[src/rtl/pad_in_conditioner.sv]
// rtl/pad_in_conditioner.sv - per-pad input synchronizer, glitch filter and edge/level interrupt detector
// Glitch filter counters are compiled in only when PAD_IN_FILTER_EN is defined.
module pad_in_conditioner #(
  parameter int N_IO  = 48,
  parameter int CNT_W = 4
) (
  input  logic              clk_i,
  input  logic              rst_ni,
  input  logic [N_IO-1:0]   io_in_i,
  input  logic [N_IO-1:0]   filt_en_i,
  input  logic [CNT_W-1:0]  filt_len_i,
  input  logic [2*N_IO-1:0] irq_type_i,
  input  logic [N_IO-1:0]   irq_en_i,
  input  logic [N_IO-1:0]   irq_clr_i,
  output logic [N_IO-1:0]   data_o,
  output logic [N_IO-1:0]   irq_pending_o,
  output logic              irq_o
);

  logic [N_IO-1:0] s1, s2;
  logic [N_IO-1:0] data_nxt;
  logic [N_IO-1:0] event_hit;
  logic [N_IO-1:0] pending_nxt;

  always_ff @(posedge clk_i or negedge rst_ni) begin
    if (!rst_ni) begin
      s1 <= '0;
      s2 <= '0;
    end else begin
      s1 <= io_in_i;
      s2 <= s1;
    end
  end

`ifdef PAD_IN_FILTER_EN
  logic [CNT_W-1:0] cnt_q   [N_IO];
  logic [CNT_W-1:0] cnt_nxt [N_IO];

  // cnt counts consecutive cycles s2 has disagreed with data_o; >= lets a shortened L release at once
  always_comb begin
    data_nxt = data_o;
    for (int k = 0; k < N_IO; k++) begin
      cnt_nxt[k] = '0;
      if (!filt_en_i[k]) begin
        data_nxt[k] = s2[k];
      end else if (s2[k] != data_o[k]) begin
        if (cnt_q[k] >= filt_len_i) begin
          data_nxt[k] = s2[k];
        end else begin
          cnt_nxt[k] = cnt_q[k] + 1'b1;
        end
      end
    end
  end

  always_ff @(posedge clk_i or negedge rst_ni) begin
    if (!rst_ni) begin
      for (int k = 0; k < N_IO; k++) cnt_q[k] <= '0;
    end else begin
      for (int k = 0; k < N_IO; k++) cnt_q[k] <= cnt_nxt[k];
    end
  end
`else
  logic unused_filter_cfg;
  assign unused_filter_cfg = ^{filt_en_i, filt_len_i};
  assign data_nxt = s2;
`endif

  // Events look at the value data_o is about to take so pending rises with data_o
  always_comb begin
    event_hit = '0;
    for (int k = 0; k < N_IO; k++) begin
      case (irq_type_i[2*k +: 2])
        2'b00:   event_hit[k] = ~data_o[k] &  data_nxt[k];
        2'b01:   event_hit[k] =  data_o[k] & ~data_nxt[k];
        2'b10:   event_hit[k] =  data_o[k] ^  data_nxt[k];
        default: event_hit[k] =  data_nxt[k];
      endcase
    end
  end

  assign pending_nxt = event_hit | (irq_pending_o & ~irq_clr_i);

  always_ff @(posedge clk_i or negedge rst_ni) begin
    if (!rst_ni) begin
      data_o        <= '0;
      irq_pending_o <= '0;
      irq_o         <= 1'b0;
    end else begin
      data_o        <= data_nxt;
      irq_pending_o <= pending_nxt;
      irq_o         <= |(irq_pending_o & irq_en_i);
    end
  end

endmodule
[config.mk]
export PLATFORM = asap7
export DESIGN_NAME = pad_in_conditioner
export DESIGN_NICKNAME = d
export VERILOG_FILES = /design/src/rtl/pad_in_conditioner.sv
export SDC_FILE = /design/constraint.sdc
export NUM_CORES = 1
export LEC_CHECK = 0
export BUFFER_PORTS_ARGS = -buffer_cell BUFx4_ASAP7_75t_R
export CAP_MARGIN = 20
export CORE_ASPECT_RATIO = 0.9
export CORE_MARGIN = 1.5
export CORE_UTILIZATION = 53
export CORNER = WC
export DETAILED_ROUTE_END_ITERATION = 12
export PLACE_DENSITY = 0.87
export SYNTH_ARGS = -nofsm -noshare
export SYNTH_HDL_FRONTEND = slang
export SYNTH_SLANG_ARGS = --single-unit
[constraint.sdc]
# times in ps, capacitances in fF
create_clock -name clk_i -period 690 [get_ports clk_i]
set_input_delay 138 -clock clk_i [delete_from_list [all_inputs] [get_ports clk_i]]
set_output_delay 138 -clock clk_i [all_outputs]
set_load 3 [all_outputs]
[asap7_excerpts/config.mk]
# Some lines of asap7/config.mk
# A value set with ?= is a default, which the design's own settings replace.
export DONT_USE_CELLS          = *x1p*_ASAP7* *xp*_ASAP7*
export DONT_USE_CELLS          += SDF* ICG*
export IO_PLACER_H             ?= M4
export IO_PLACER_V             ?= M5
export PLACE_DENSITY ?= 0.60
export MIN_ROUTING_LAYER       ?= M2
export MIN_CLK_ROUTING_LAYER   ?= M4
export MAX_ROUTING_LAYER       ?= M7
[asap7_excerpts/tech.lef]
# Some lines of asap7/lef/asap7_tech_1x_201209.lef
LAYER M2
  TYPE ROUTING ;
  DIRECTION HORIZONTAL ;
  WIDTH 0.018 ;
  PITCH 0.045 0.036 ;
END M2
LAYER M3
  TYPE ROUTING ;
  DIRECTION VERTICAL ;
  PITCH 0.036 ;
  WIDTH 0.018 ;
END M3
LAYER M4
  TYPE ROUTING ;
  DIRECTION HORIZONTAL ;
  PITCH 0.048 ;
  WIDTH 0.024 ;
END M4
LAYER M5
  TYPE ROUTING ;
  DIRECTION VERTICAL ;
  PITCH 0.048 ;
  WIDTH 0.024 ;
END M5
LAYER M6
  TYPE ROUTING ;
  DIRECTION HORIZONTAL ;
  PITCH 0.064 ;
  WIDTH 0.032 ;
END M6
LAYER M7
  TYPE ROUTING ;
  DIRECTION VERTICAL ;
  PITCH 0.064 ;
  WIDTH 0.032 ;
  TYPE ROUTING ;
  DIRECTION VERTICAL ;
END M7
# Some lines of asap7/lef/asap7sc7p5t_28_R_1x_220121a.lef
SITE asap7sc7p5t
  CLASS CORE ;
  SIZE 0.054 BY 0.270 ;
END asap7sc7p5t
[asap7_excerpts/setRC.tcl]
# Some lines of asap7/setRC.tcl
# Resistance in kohm and capacitance in fF, per um of wire. Final timing uses extracted values instead.
set_layer_rc -layer M2 -resistance 4.62311E-02 -capacitance 1.84542E-01
set_layer_rc -layer M3 -resistance 3.63251E-02 -capacitance 1.53955E-01
set_layer_rc -layer M4 -resistance 2.03083E-02 -capacitance 1.89434E-01
set_layer_rc -layer M5 -resistance 1.93005E-02 -capacitance 1.71593E-01
set_layer_rc -layer M6 -resistance 1.18619E-02 -capacitance 1.76146E-01
set_layer_rc -layer M7 -resistance 1.25311E-02 -capacitance 1.47030E-01
set_wire_rc -signal -resistance 3.23151E-02 -capacitance 1.73323E-01
set_wire_rc -clock -resistance 5.13971E-02 -capacitance 1.44549E-01
[asap7_excerpts/cells.lib]
/* An excerpt, not the whole library; the values are those that the flow read. It holds, for a
   selection of cell families, the type with the most total area after synthesis (run 1). It also
   covers part of the worst setup path after layout (run 1). Delay tables are given for some arcs of
   that path, cut to the rows and columns near its slews and loads. The other tables are samples,
   cut to their first index points. All files have the units and conditions of the first. Other
   cells, attributes and tables are omitted. */
/* asap7/lib/NLDM/asap7sc7p5t_AO_RVT_SS_nldm_211120.lib.gz */
library (asap7sc7p5t_AO_RVT_SS_nldm_211120) {
  delay_model : table_lookup;
  capacitive_load_unit (1,ff);
  leakage_power_unit : "1pW";
  time_unit : "1ps";
  voltage_unit : "1V";
  nom_temperature : 100;
  nom_voltage : 0.63;
  operating_conditions (PVT_0P63V_100C) {
    process : 1;
    temperature : 100;
    voltage : 0.63;
  }
  cell (AO21x1_ASAP7_75t_R) {
    area : 0.08748;
    leakage_power () {
      value : 1595.57;
    }
    pin (Y) {
      direction : output;
      function : "(A1 * A2) + (B)";
      max_capacitance : 46.08;
    }
    pin (A1) {
      direction : input;
      capacitance : 0.514506;
      rise_capacitance : 0.514506;
      fall_capacitance : 0.50706;
    }
    pin (A2) {
      direction : input;
      capacitance : 0.528252;
      rise_capacitance : 0.528014;
      fall_capacitance : 0.528252;
    }
    pin (B) {
      direction : input;
      capacitance : 0.529141;
      rise_capacitance : 0.525341;
      fall_capacitance : 0.529141;
    }
  }
}
/* asap7/lib/NLDM/asap7sc7p5t_INVBUF_RVT_SS_nldm_220122.lib.gz */
library (asap7sc7p5t_INVBUF_RVT_SS_nldm_211120) {
  lu_table_template (delay_template_7x7_x1) {
    variable_1 : input_net_transition;
    variable_2 : total_output_net_capacitance;
  }
  power_lut_template (power_template_7x7_x1) {
    variable_1 : input_transition_time;
    variable_2 : total_output_net_capacitance;
  }
  cell (BUFx4_ASAP7_75t_R) {
    area : 0.10206;
    pin (Y) {
      direction : output;
      function : "A";
      max_capacitance : 184.32;
      timing () {
        related_pin : "A";
        timing_sense : positive_unate;
        timing_type : combinational;
        cell_rise (delay_template_7x7_x1) {
          index_1 ("40, 80, 160");
          index_2 ("2.88, 5.76");
          values ( \
            "46.5593, 52.5005", \
            "59.8078, 65.8752", \
            "78.3359, 84.8688" \
          );
        }
      }
    }
    pin (A) {
      direction : input;
      capacitance : 0.511385;
      rise_capacitance : 0.511385;
      fall_capacitance : 0.510635;
    }
  }
  cell (INVx1_ASAP7_75t_R) {
    area : 0.04374;
    leakage_power () {
      value : 707.158;
    }
    pin (Y) {
      direction : output;
      function : "!A";
      max_capacitance : 46.08;
      timing () {
        related_pin : "A";
        timing_sense : negative_unate;
        timing_type : combinational;
        cell_rise (delay_template_7x7_x1) {
          index_1 ("20, 40, 80");
          index_2 ("0.72, 1.44, 2.88");
          values ( \
            "15.21, 20.0288, 29.3156", \
            "20.1677, 26.8262, 36.9058", \
            "26.7299, 36.0015, 49.924" \
          );
        }
      }
      internal_power () {
        related_pin : "A";
        rise_power (power_template_7x7_x1) {
          index_1 ("5, 10, 20");
          index_2 ("0.72, 1.44");
          values ( \
            "0.0958784, 0.0973585", \
            "0.0931376, 0.0952473", \
            "0.0899971, 0.0914557" \
          );
        }
      }
    }
    pin (A) {
      direction : input;
      capacitance : 0.578766;
      rise_capacitance : 0.578766;
      fall_capacitance : 0.578112;
    }
  }
}
/* asap7/lib/NLDM/asap7sc7p5t_SEQ_RVT_SS_nldm_220123.lib */
library (asap7sc7p5t_SEQ_RVT_SS_nldm_220123) {
  lu_table_template (delay_template_7x7) {
    variable_1 : input_net_transition;
    variable_2 : total_output_net_capacitance;
  }
  power_lut_template (passive_power_template_7x1) {
    variable_1 : input_transition_time;
  }
  cell (DFFASRHQNx1_ASAP7_75t_R) {
    area : 0.37908;
    leakage_power () {
      value : 4004.39;
    }
    pin (QN) {
      direction : output;
      function : "IQN";
      max_capacitance : 46.08;
      timing () {
        related_pin : "CLK";
        timing_sense : non_unate;
        timing_type : rising_edge;
        cell_fall (delay_template_7x7) {
          index_1 ("10, 20, 40, 80");
          index_2 ("1.44, 2.88");
          values ( \
            "91.5516, 105.75", \
            "95.2297, 109.433", \
            "102.134, 116.347", \
            "113.186, 127.4" \
          );
        }
      }
    }
    pin (CLK) {
      direction : input;
      capacitance : 0.433982;
      rise_capacitance : 0.433982;
      fall_capacitance : 0.433396;
      internal_power () {
        when : "(!D * !RESETN * !SETN * !QN)";
        rise_power (passive_power_template_7x1) {
          index_1 ("5, 10");
          values ( \
            "0.212268, 0.210696" \
          );
        }
      }
    }
    pin (D) {
      direction : input;
      capacitance : 0.527811;
      rise_capacitance : 0.527811;
      fall_capacitance : 0.521693;
    }
    pin (RESETN) {
      direction : input;
      capacitance : 0.704025;
      rise_capacitance : 0.704025;
      fall_capacitance : 0.701066;
    }
    pin (SETN) {
      direction : input;
      capacitance : 1.02641;
      rise_capacitance : 1.02641;
      fall_capacitance : 1.0259;
    }
    ff (IQN,IQNN) {
      clear : "!SETN";
      clocked_on : "CLK";
      next_state : "!D";
      preset : "!RESETN";
    }
  }
}
### The excerpt's cells in the synthesized netlist (run 1)

Instances and area
* DFFASRHQNx1: count 193, area 73.162 um2
* INVx1: count 269, area 11.766 um2
* AO21x1: count 94, area 8.223 um2
* other types (13): count 243, area 24.115 um2
* all cells: count 799, area 117.267 um2

### Worst setup path after layout (run 1), arc by arc

Extracted parasitics: loads include the wires, and delays are computed at the effective capacitance, not at the whole load.

* kind: register to output
* clock arrival at the launching flip-flop: 126.8 ps

Arcs
* DFFASRHQNx1: pins CLK -> QN, edge in and out rise -> fall, wire delay to the input 0.0 ps, slew at the input 27.8 ps, fanout 2, load capacitance 1.78 fF, cell delay 101.2 ps, arrival at the output 227.9 ps
* INVx1: pins A -> Y, edge in and out fall -> rise, wire delay to the input 0.3 ps, slew at the input 49.0 ps, fanout 3, load capacitance 2.16 fF, cell delay 34.3 ps, arrival at the output 262.5 ps
* BUFx4: pins A -> Y, edge in and out rise -> rise, wire delay to the input 0.2 ps, slew at the input 43.4 ps, fanout 1, load capacitance 3.55 fF, cell delay 48.9 ps, arrival at the output 311.6 ps

* data arrival time: 312.2 ps
* required time: 552.0 ps
* path slack: 239.8 ps

==> impl_metrics.tcl, run 1 <==
set metrics [dict create \
    status "finished, final reports clean" \
    cp.required_ps 552 \
    utilization_pct 78.9 \
    endpoint_kind "output pin" \
    fp.dieH_um 17.1 \
    start_kind "flop" \
    dp_hpwl_mm 2.40 \
    power_mw 0.569 \
    ir_worst_vdd_mv 2.10 \
    die-area_um2 320 \
    crit_path_max_incr_delay_ps 101 \
    crit_fanout 3 \
    start_util_pct 54.4 \
    layout_common_cells "338 x BUFx4, 269 x INVx1, 193 x DFFASRHQNx1, 193 x TIEHIx1, 94 x AO21x1" \
    cts-buffers-inserted 17 \
    area_growth_pct 45.1 \
    synth.avg_cell_area_um2 0.147 \
    grt_max_degree 74 \
    hold_buffers 0 \
    design_area_um2 170 \
    rows 51 \
    tightest_slew_ps 213 \
    powerDensity_nw_per_um2 3340 \
    gp_congestion 0.570 \
    first_pass_iters 4 \
    setup_tns_ps 0 \
    cts_buffer_depth 2 \
    syn_area_um2 117 \
    final-hold-violation-count 0 \
    final_layout_size_suffix_gt1_share_pct 32.3 \
    cts.sinks 193 \
    antenna_cells 0 \
    layout_setup_ws_ps 240 \
    yosysTopAreaCell "DFFASRHQNx1" \
    layout_commonest_cell "BUFx4" \
    grt_pass1_vias 8886 \
    die_x_um 18.7 \
    synth_cell_types 16 \
    drv_cap 0 \
    drt_iter0_markers 220 \
    routed_wirelength_mm 2.83 \
    post-route-min-period_ps 450 \
    grt_util_all_layers_pct 10.6 \
    post-cts-setup-buffers 0 \
    insertion_delay_ps 130 \
    cts_resized 0 \
    htree_levels 4 \
    cts_tree "done" \
    grt_pass1_wl_mm 4.32 \
    finalClockSkew_ps 11.7 \
    postSynthCellCount 799 \
    post-place-ws_ps 276 \
    worstHoldPathType "in -> async" \
    root_buffer "BUFx4" \
    yosys.area.top_type_share_pct 62.4 \
    critPathBufInv 2 \
    slew_viol_final 0 \
    path_delay_family "flip-flops" \
    final_nets 1644 \
    fmax_mhz 2220 \
    whs_ps 11.7 \
    leakage_nw 1560 \
    grt_overflow 0 \
    core_um2 216 \
    dpl_cell_area_um2 163 \
    rsz0062_at_grt "no" \
    wl_per_cell_um 1.93 \
    cts.reportedPaths.clkPinSlew_ps 29 \
    seq_area_frac_synth_pct 62.4 \
    ant_nets 0 \
    drc_errors 0 \
    min_period_over_period_pct 65.2 \
    dp_cells 1433 \
    io_pins 391 \
    arrival_ps 312 \
    critical_path.cell_chain "INVx1, BUFx4" \
    slowest_stage "DFFASRHQNx1" \
    setup_viol_count_final 0 \
    max_slew_margin_pct 33.4 \
    synth_area_leaders "DFFASRHQNx1 62%, INVx1 10%, AO21x1 7.0%" \
    ys_ff_latch 193 \
    worst-setup-path-type "reg -> out" \
    vias 9274 \
    viasPerCell 6.33 \
    io_buffers 338 \
    final_cells 1465 \
    yosysWarnings 1 \
]
==> layout make-up <==
cell class                      count  area [µm²]
Clock buffer                       18        3.44
Clock inverter                     14        3.28
Fill cell                        1007        45.4
Inverter                          287        12.8
Multi-Input combinational cell    318        31.2
Sequential cell                   193        73.2
Tap cell                          102        2.97
Tie cell                          193        8.44
Timing Repair Buffer              340        34.8
==> sequential cells by signal, summed over array words and instances, names as in the netlist <==
name / cells
data_nxt: 48
data_o: 48
irq_pending_o: 48
s1: 48
irq_o: 1
==> final timing paths <==
path | start | to | slack [ps] | cells past startpoint
max | data_o[43] | data_o[43] | 240 | 2
min | rst_ni | s1[21] | 12 | 1
max reg2reg | irq_pending_o[47] | irq_o | 322 | 5
min reg2reg | s1[31] | data_nxt[31] | 57 | 1
max in group asynchronous | rst_ni | s1[19] | 463 | 2
min in group clk_i | io_in_i[18] | s1[18] | 16 | 1
==> metal layers <==
layer | track usage (%) | wire, µm | share of wire [%]
M7 | 0 | 0 | 0
M6 | 0 | 0 | 0
M5 | 6.19 | 271 | 9.6
M4 | 6.93 | 460 | 16
M3 | 18.8 | 1230 | 43
M2 | 21.1 | 865 | 31
==> synth_stat cells <==
cell         count
DFFASRHQNx1    193
OAI22x1          1
INVx3            1
AND3x1          47
XNOR2x2          1
INVx1          269
AO22x1          22
TIEHIx1          1
OA211x2         48
INVx2           17
NAND2x1          1
OR3x1           47
OR4x1           54
AO21x1          94
OA21x2           1
AO221x1          2
==> report_power, final <==
| group | internal (mW) | switching [mW] | total [mW] |
|---|---|---|---|
| clock network | 0.0938 | 0.106 | 0.200 |
| registers | 0.228 | 0.0114 | 0.240 |
| logic | 0.0704 | 0.0573 | 0.129 |
==> kinds of logic (layout without fill, tap and decap cells) <==
group	count (synthesis)	count (layout)	synth area share, %
buffers and inverters	287	659	10.9
flip-flops	193	193	62.4
AO/OA/AOI/OAI	168	168	14.7
AND/OR/NAND/NOR	149	149	11.8
other	1	193	0.0373
XOR/XNOR	1	1	0.137
Note: power is estimated with default switching activity, not from simulation.
==> inputs of run 2 (changes only) <==
--- a/config.mk
+++ b/config.mk
@@ -9,10 +9,10 @@
 export CAP_MARGIN = 20
 export CORE_ASPECT_RATIO = 0.9
 export CORE_MARGIN = 1.5
-export CORE_UTILIZATION = 53
+export CORE_UTILIZATION = 50
 export CORNER = WC
 export DETAILED_ROUTE_END_ITERATION = 12
-export PLACE_DENSITY = 0.87
+export PLACE_DENSITY = 0.83
 export SYNTH_ARGS = -nofsm -noshare
 export SYNTH_HDL_FRONTEND = slang
 export SYNTH_SLANG_ARGS = --single-unit
==> constraint.sdc (replaced) <==
# times in ps, capacitances in fF
create_clock -name clk_i -period 440 [get_ports clk_i]
set_input_delay 88 -clock clk_i [delete_from_list [all_inputs] [get_ports clk_i]]
set_output_delay 88 -clock clk_i [all_outputs]
set_load 3 [all_outputs]
==> impl_metrics.tcl, run 2 (synthesis gave the netlist of run 1 again) <==
set metrics [dict create \
    final_layout_size_suffix_gt1_share_pct 39.1 \
    cts.sinks 193 \
    layout_common_cells "338 x BUFx4, 269 x INVx1, 193 x DFFASRHQNx1, 193 x TIEHIx1, 150 x BUFx2" \
    rsz0062_at_grt "no" \
    area_growth_pct 54.9 \
    cts-buffers-inserted 17 \
    powerDensity_nw_per_um2 5100 \
    post-cts-setup-buffers 0 \
    start_kind "flop" \
    start_util_pct 50.9 \
    gp_congestion 0.580 \
    arrival_ps 312 \
    finalClockSkew_ps 10.5 \
    final_nets 1796 \
    grt_util_all_layers_pct 10.5 \
    critPathBufInv 2 \
    ant_nets 0 \
    max_slew_margin_pct 21.9 \
    drc_errors 0 \
    grt_pass1_wl_mm 4.55 \
    die_x_um 19.1 \
    first_pass_iters 4 \
    setup_viol_count_final 0 \
    crit_path_max_incr_delay_ps 102 \
    post-route-min-period_ps 400 \
    core_um2 230 \
    routed_wirelength_mm 2.99 \
    drv_cap 0 \
    cts_resized 0 \
    critical_path.cell_chain "INVx1, BUFx4" \
    hold_buffers 122 \
    root_buffer "BUFx4" \
    path_delay_family "flip-flops" \
    slowest_stage "DFFASRHQNx1" \
    r2r_end "irq_o" \
    slew_viol_final 0 \
    dp_hpwl_mm 2.36 \
    cts_tree "done" \
    crit_fanout 3 \
    leakage_nw 1710 \
    layout_commonest_cell "BUFx4" \
    cts_buffer_depth 2 \
    r2r-start "irq_pending_o[47]" \
    min_period_over_period_pct 90.8 \
    ir_worst_vdd_mv 3.50 \
    vias 9841 \
    htree_levels 4 \
    endpoint_kind "output pin" \
    grt_max_degree 91 \
    whs_ps 12.2 \
    cp.required_ps 352 \
    final-hold-violation-count 0 \
    io_pins 391 \
    die-area_um2 336 \
    tightest_slew_ps 250 \
    viasPerCell 6.07 \
    cts.reportedPaths.clkPinSlew_ps 33 \
    drt_iter0_markers 262 \
    setup_tns_ps 0 \
    insertion_delay_ps 128 \
    wl_per_cell_um 1.84 \
    fp.dieH_um 17.5 \
    grt_pass1_vias 9629 \
    status "finished, final reports clean" \
    io_buffers 338 \
    antenna_cells 0 \
    rows 53 \
    worst-setup-path-type "reg -> out" \
    ff2ff_path_depth 5 \
    rrSetupSlack_ps 80 \
    worstHoldPathType "in -> async" \
    fmax_mhz 2500 \
    grt_overflow 0 \
]
## run 2: area by class of cell
class                   count  area, µm²
repair buffers            492       46.0
clock buffers              18       3.54
flip-flops and latches    193       73.2
multi-input cells         318       31.2
clock inverters            14       3.41
well taps                 106       3.09
tie cells                 193       8.44
inverters                 287       12.8
fillers                  1013       48.6
## run 2: per-layer routing
layer | vias up | wire length (µm) | share of wire [%] | GRT usage [%]
M2 | 5087 | 919 | 31 | 20.6
M5 | 2 | 279 | 9.3 | 6.25
M3 | 748 | 1390 | 46 | 20.3
M6 | 0 | 0 | 0 | 0
M7 | - | 0 | 0 | 0
M1 | 3778 | - | - | -
M4 | 226 | 402 | 13 | 5.27
## run 2: per-stage QoR
step                setup slack [ps]  total power [mW]  cells  util (%)  area [µm²]
finish                          40.4             0.926   1621      78.9         182
global route                    24.7             0.953   1621      78.9         182
CTS                             39.9             0.925   1596      78.1         180
detailed placement              74.1             0.585   1442      71.2         164
global placement                75.4             0.582   1442      71.2         164
floorplan                        103             0.482    991         -         126
## run 2: worst max-delay path by stage
stage | from | to | slack, ps | cells after the start
floorplan | irq_pending_o[47] | irq_o | 103 | 5
global placement | irq_en_i[40] | irq_o | 75 | 5
detailed placement | irq_en_i[40] | irq_o | 74 | 5
CTS | data_o[23] | data_o[23] | 40 | 2
global route | data_o[23] | data_o[23] | 25 | 2
finish | data_o[28] | data_o[28] | 40 | 2
## run 2: tightest hold or removal path, stage by stage
cell,delay [ps]
BUFx2,19
BUFx2,23
BUFx8,58
## run 2: power breakdown
| group | total (mW) | internal (mW) | switching, mW |
|---|---|---|---|
| logic | 0.221 | 0.124 | 0.0957 |
| registers | 0.376 | 0.358 | 0.0179 |
| clock network | 0.329 | 0.154 | 0.175 |
==> inputs of run 3 (changes only) <==
--- a/config.mk
+++ b/config.mk
@@ -7,12 +7,15 @@
 export LEC_CHECK = 0
 export BUFFER_PORTS_ARGS = -buffer_cell BUFx4_ASAP7_75t_R
 export CAP_MARGIN = 20
+export CELL_PAD_IN_SITES_DETAIL_PLACEMENT = 1
+export CELL_PAD_IN_SITES_GLOBAL_PLACEMENT = 1
 export CORE_ASPECT_RATIO = 0.9
 export CORE_MARGIN = 1.5
-export CORE_UTILIZATION = 50
+export CORE_UTILIZATION = 38
 export CORNER = WC
 export DETAILED_ROUTE_END_ITERATION = 12
-export PLACE_DENSITY = 0.83
+export PLACE_DENSITY = 0.82
+export REMOVE_ABC_BUFFERS = 1
 export SYNTH_ARGS = -nofsm -noshare
 export SYNTH_HDL_FRONTEND = slang
 export SYNTH_SLANG_ARGS = --single-unit
==> impl_metrics.tcl, run 3 (synthesis gave the netlist of run 1 again) <==
set metrics [dict create \
    status "finished, final reports clean" \
    worst-setup-path-type "reg -> out" \
    setup_viol_count_final 0 \
    start_util_pct 38.6 \
    cts_resized 0 \
    grt_pass1_vias 9970 \
    dpl_cell_area_um2 164 \
    rows 61 \
    dp_cells 1457 \
    min_period_over_period_pct 91.8 \
    post-cts-setup-buffers 0 \
    io_buffers 338 \
    final_cells 1637 \
    cts.sinks 193 \
    crit_fanout 3 \
    design_area_um2 181 \
    die_x_um 21.5 \
    crit_path_max_incr_delay_ps 101 \
    first_pass_iters 4 \
    power_mw 0.920 \
    finalClockSkew_ps 9.48 \
    htree_levels 4 \
    fmax_mhz 2480 \
    tightest_slew_ps 214 \
    powerDensity_nw_per_um2 5080 \
    setup_tns_ps 0 \
    hold_buffers 148 \
    cts.reportedPaths.clkPinSlew_ps 29 \
    slowest_stage "DFFASRHQNx1" \
    whs_ps 13.3 \
    drc_errors 0 \
    start_kind "flop" \
    critPathBufInv 2 \
    grt_overflow 0 \
    root_buffer "BUFx4" \
    max_slew_margin_pct 33.1 \
    critical_path.cell_chain "INVx1, BUFx4" \
    post-place-ws_ps 69.1 \
    cts_tree "done" \
    vias 9957 \
    final_layout_size_suffix_gt1_share_pct 39.1 \
    final-hold-violation-count 0 \
    endpoint_kind "output pin" \
    die-area_um2 423 \
    post-route-min-period_ps 404 \
    wl_per_cell_um 2.09 \
    ant_nets 0 \
    rsz0062_at_grt "no" \
    insertion_delay_ps 131 \
    grt_max_degree 76 \
    drt_iter0_markers 243 \
    cp.required_ps 352 \
    io_pins 391 \
    worstHoldPathType "in -> async" \
    layout_common_cells "338 x BUFx4, 269 x INVx1, 193 x DFFASRHQNx1, 193 x TIEHIx1, 148 x BUFx2" \
    cts-buffers-inserted 17 \
    grt_util_all_layers_pct 9.74 \
    core_um2 304 \
    slew_viol_final 0 \
    arrival_ps 316 \
    routed_wirelength_mm 3.42 \
    cts_buffer_depth 2 \
    path_delay_family "flip-flops" \
    fp.dieH_um 19.7 \
    drv_cap 0 \
    layout_commonest_cell "BUFx4" \
    layout_setup_ws_ps 36.0 \
    antenna_cells 0 \
    area_growth_pct 54.4 \
    leakage_nw 1710 \
    grt_pass1_wl_mm 5.23 \
    gp_congestion 0.562 \
    final_nets 1796 \
    ir_worst_vdd_mv 3.25 \
    viasPerCell 6.08 \
    dp_hpwl_mm 2.64 \
    utilization_pct 59.5 \
]
run 3: layout make-up:
cell class              count  area, µm²
clock buffers              19       3.78
clock inverters            13       2.08
fillers                  2291        123
inverters                 287       12.8
multi-input cells         318       31.2
flip-flops and latches    193       73.2
well taps                 122       3.56
tie cells                 193       8.44
repair buffers            492       46.0
run 3: per-layer routing:
layer	routed length (µm)	global-route usage, %	vias to the layer above	share of wire (%)
M7	0	0	-	0
M4	422	5.48	242	12
M1	-	-	3778	-
M2	1120	18.7	5288	33
M5	306	5.16	2	9.0
M6	0	0	0	0
M3	1570	18.9	647	46
run 3: worst paths after layout:
path	start	to	slack (ps)	cells past startpoint
max	data_o[23]	data_o[23]	36	2
min	rst_ni	irq_pending_o[34]	13	3
max reg2reg	irq_pending_o[47]	irq_o	80	5
min reg2reg	s1[33]	data_nxt[33]	59	1
max in group asynchronous	rst_ni	irq_pending_o[14]	244	4
min in group clk_i	irq_type_i[94]	irq_pending_o[47]	15	3
run 3: worst min-delay path, stage by stage:
cell and delay, ps:
BUFx2 19, BUFx2 25, BUFx8 56
run 3: power breakdown:
part / switching [mW] / internal, mW
logic: 0.0974 / 0.124
registers: 0.0183 / 0.358
clock network: 0.163 / 0.157
total: 0.279 / 0.640
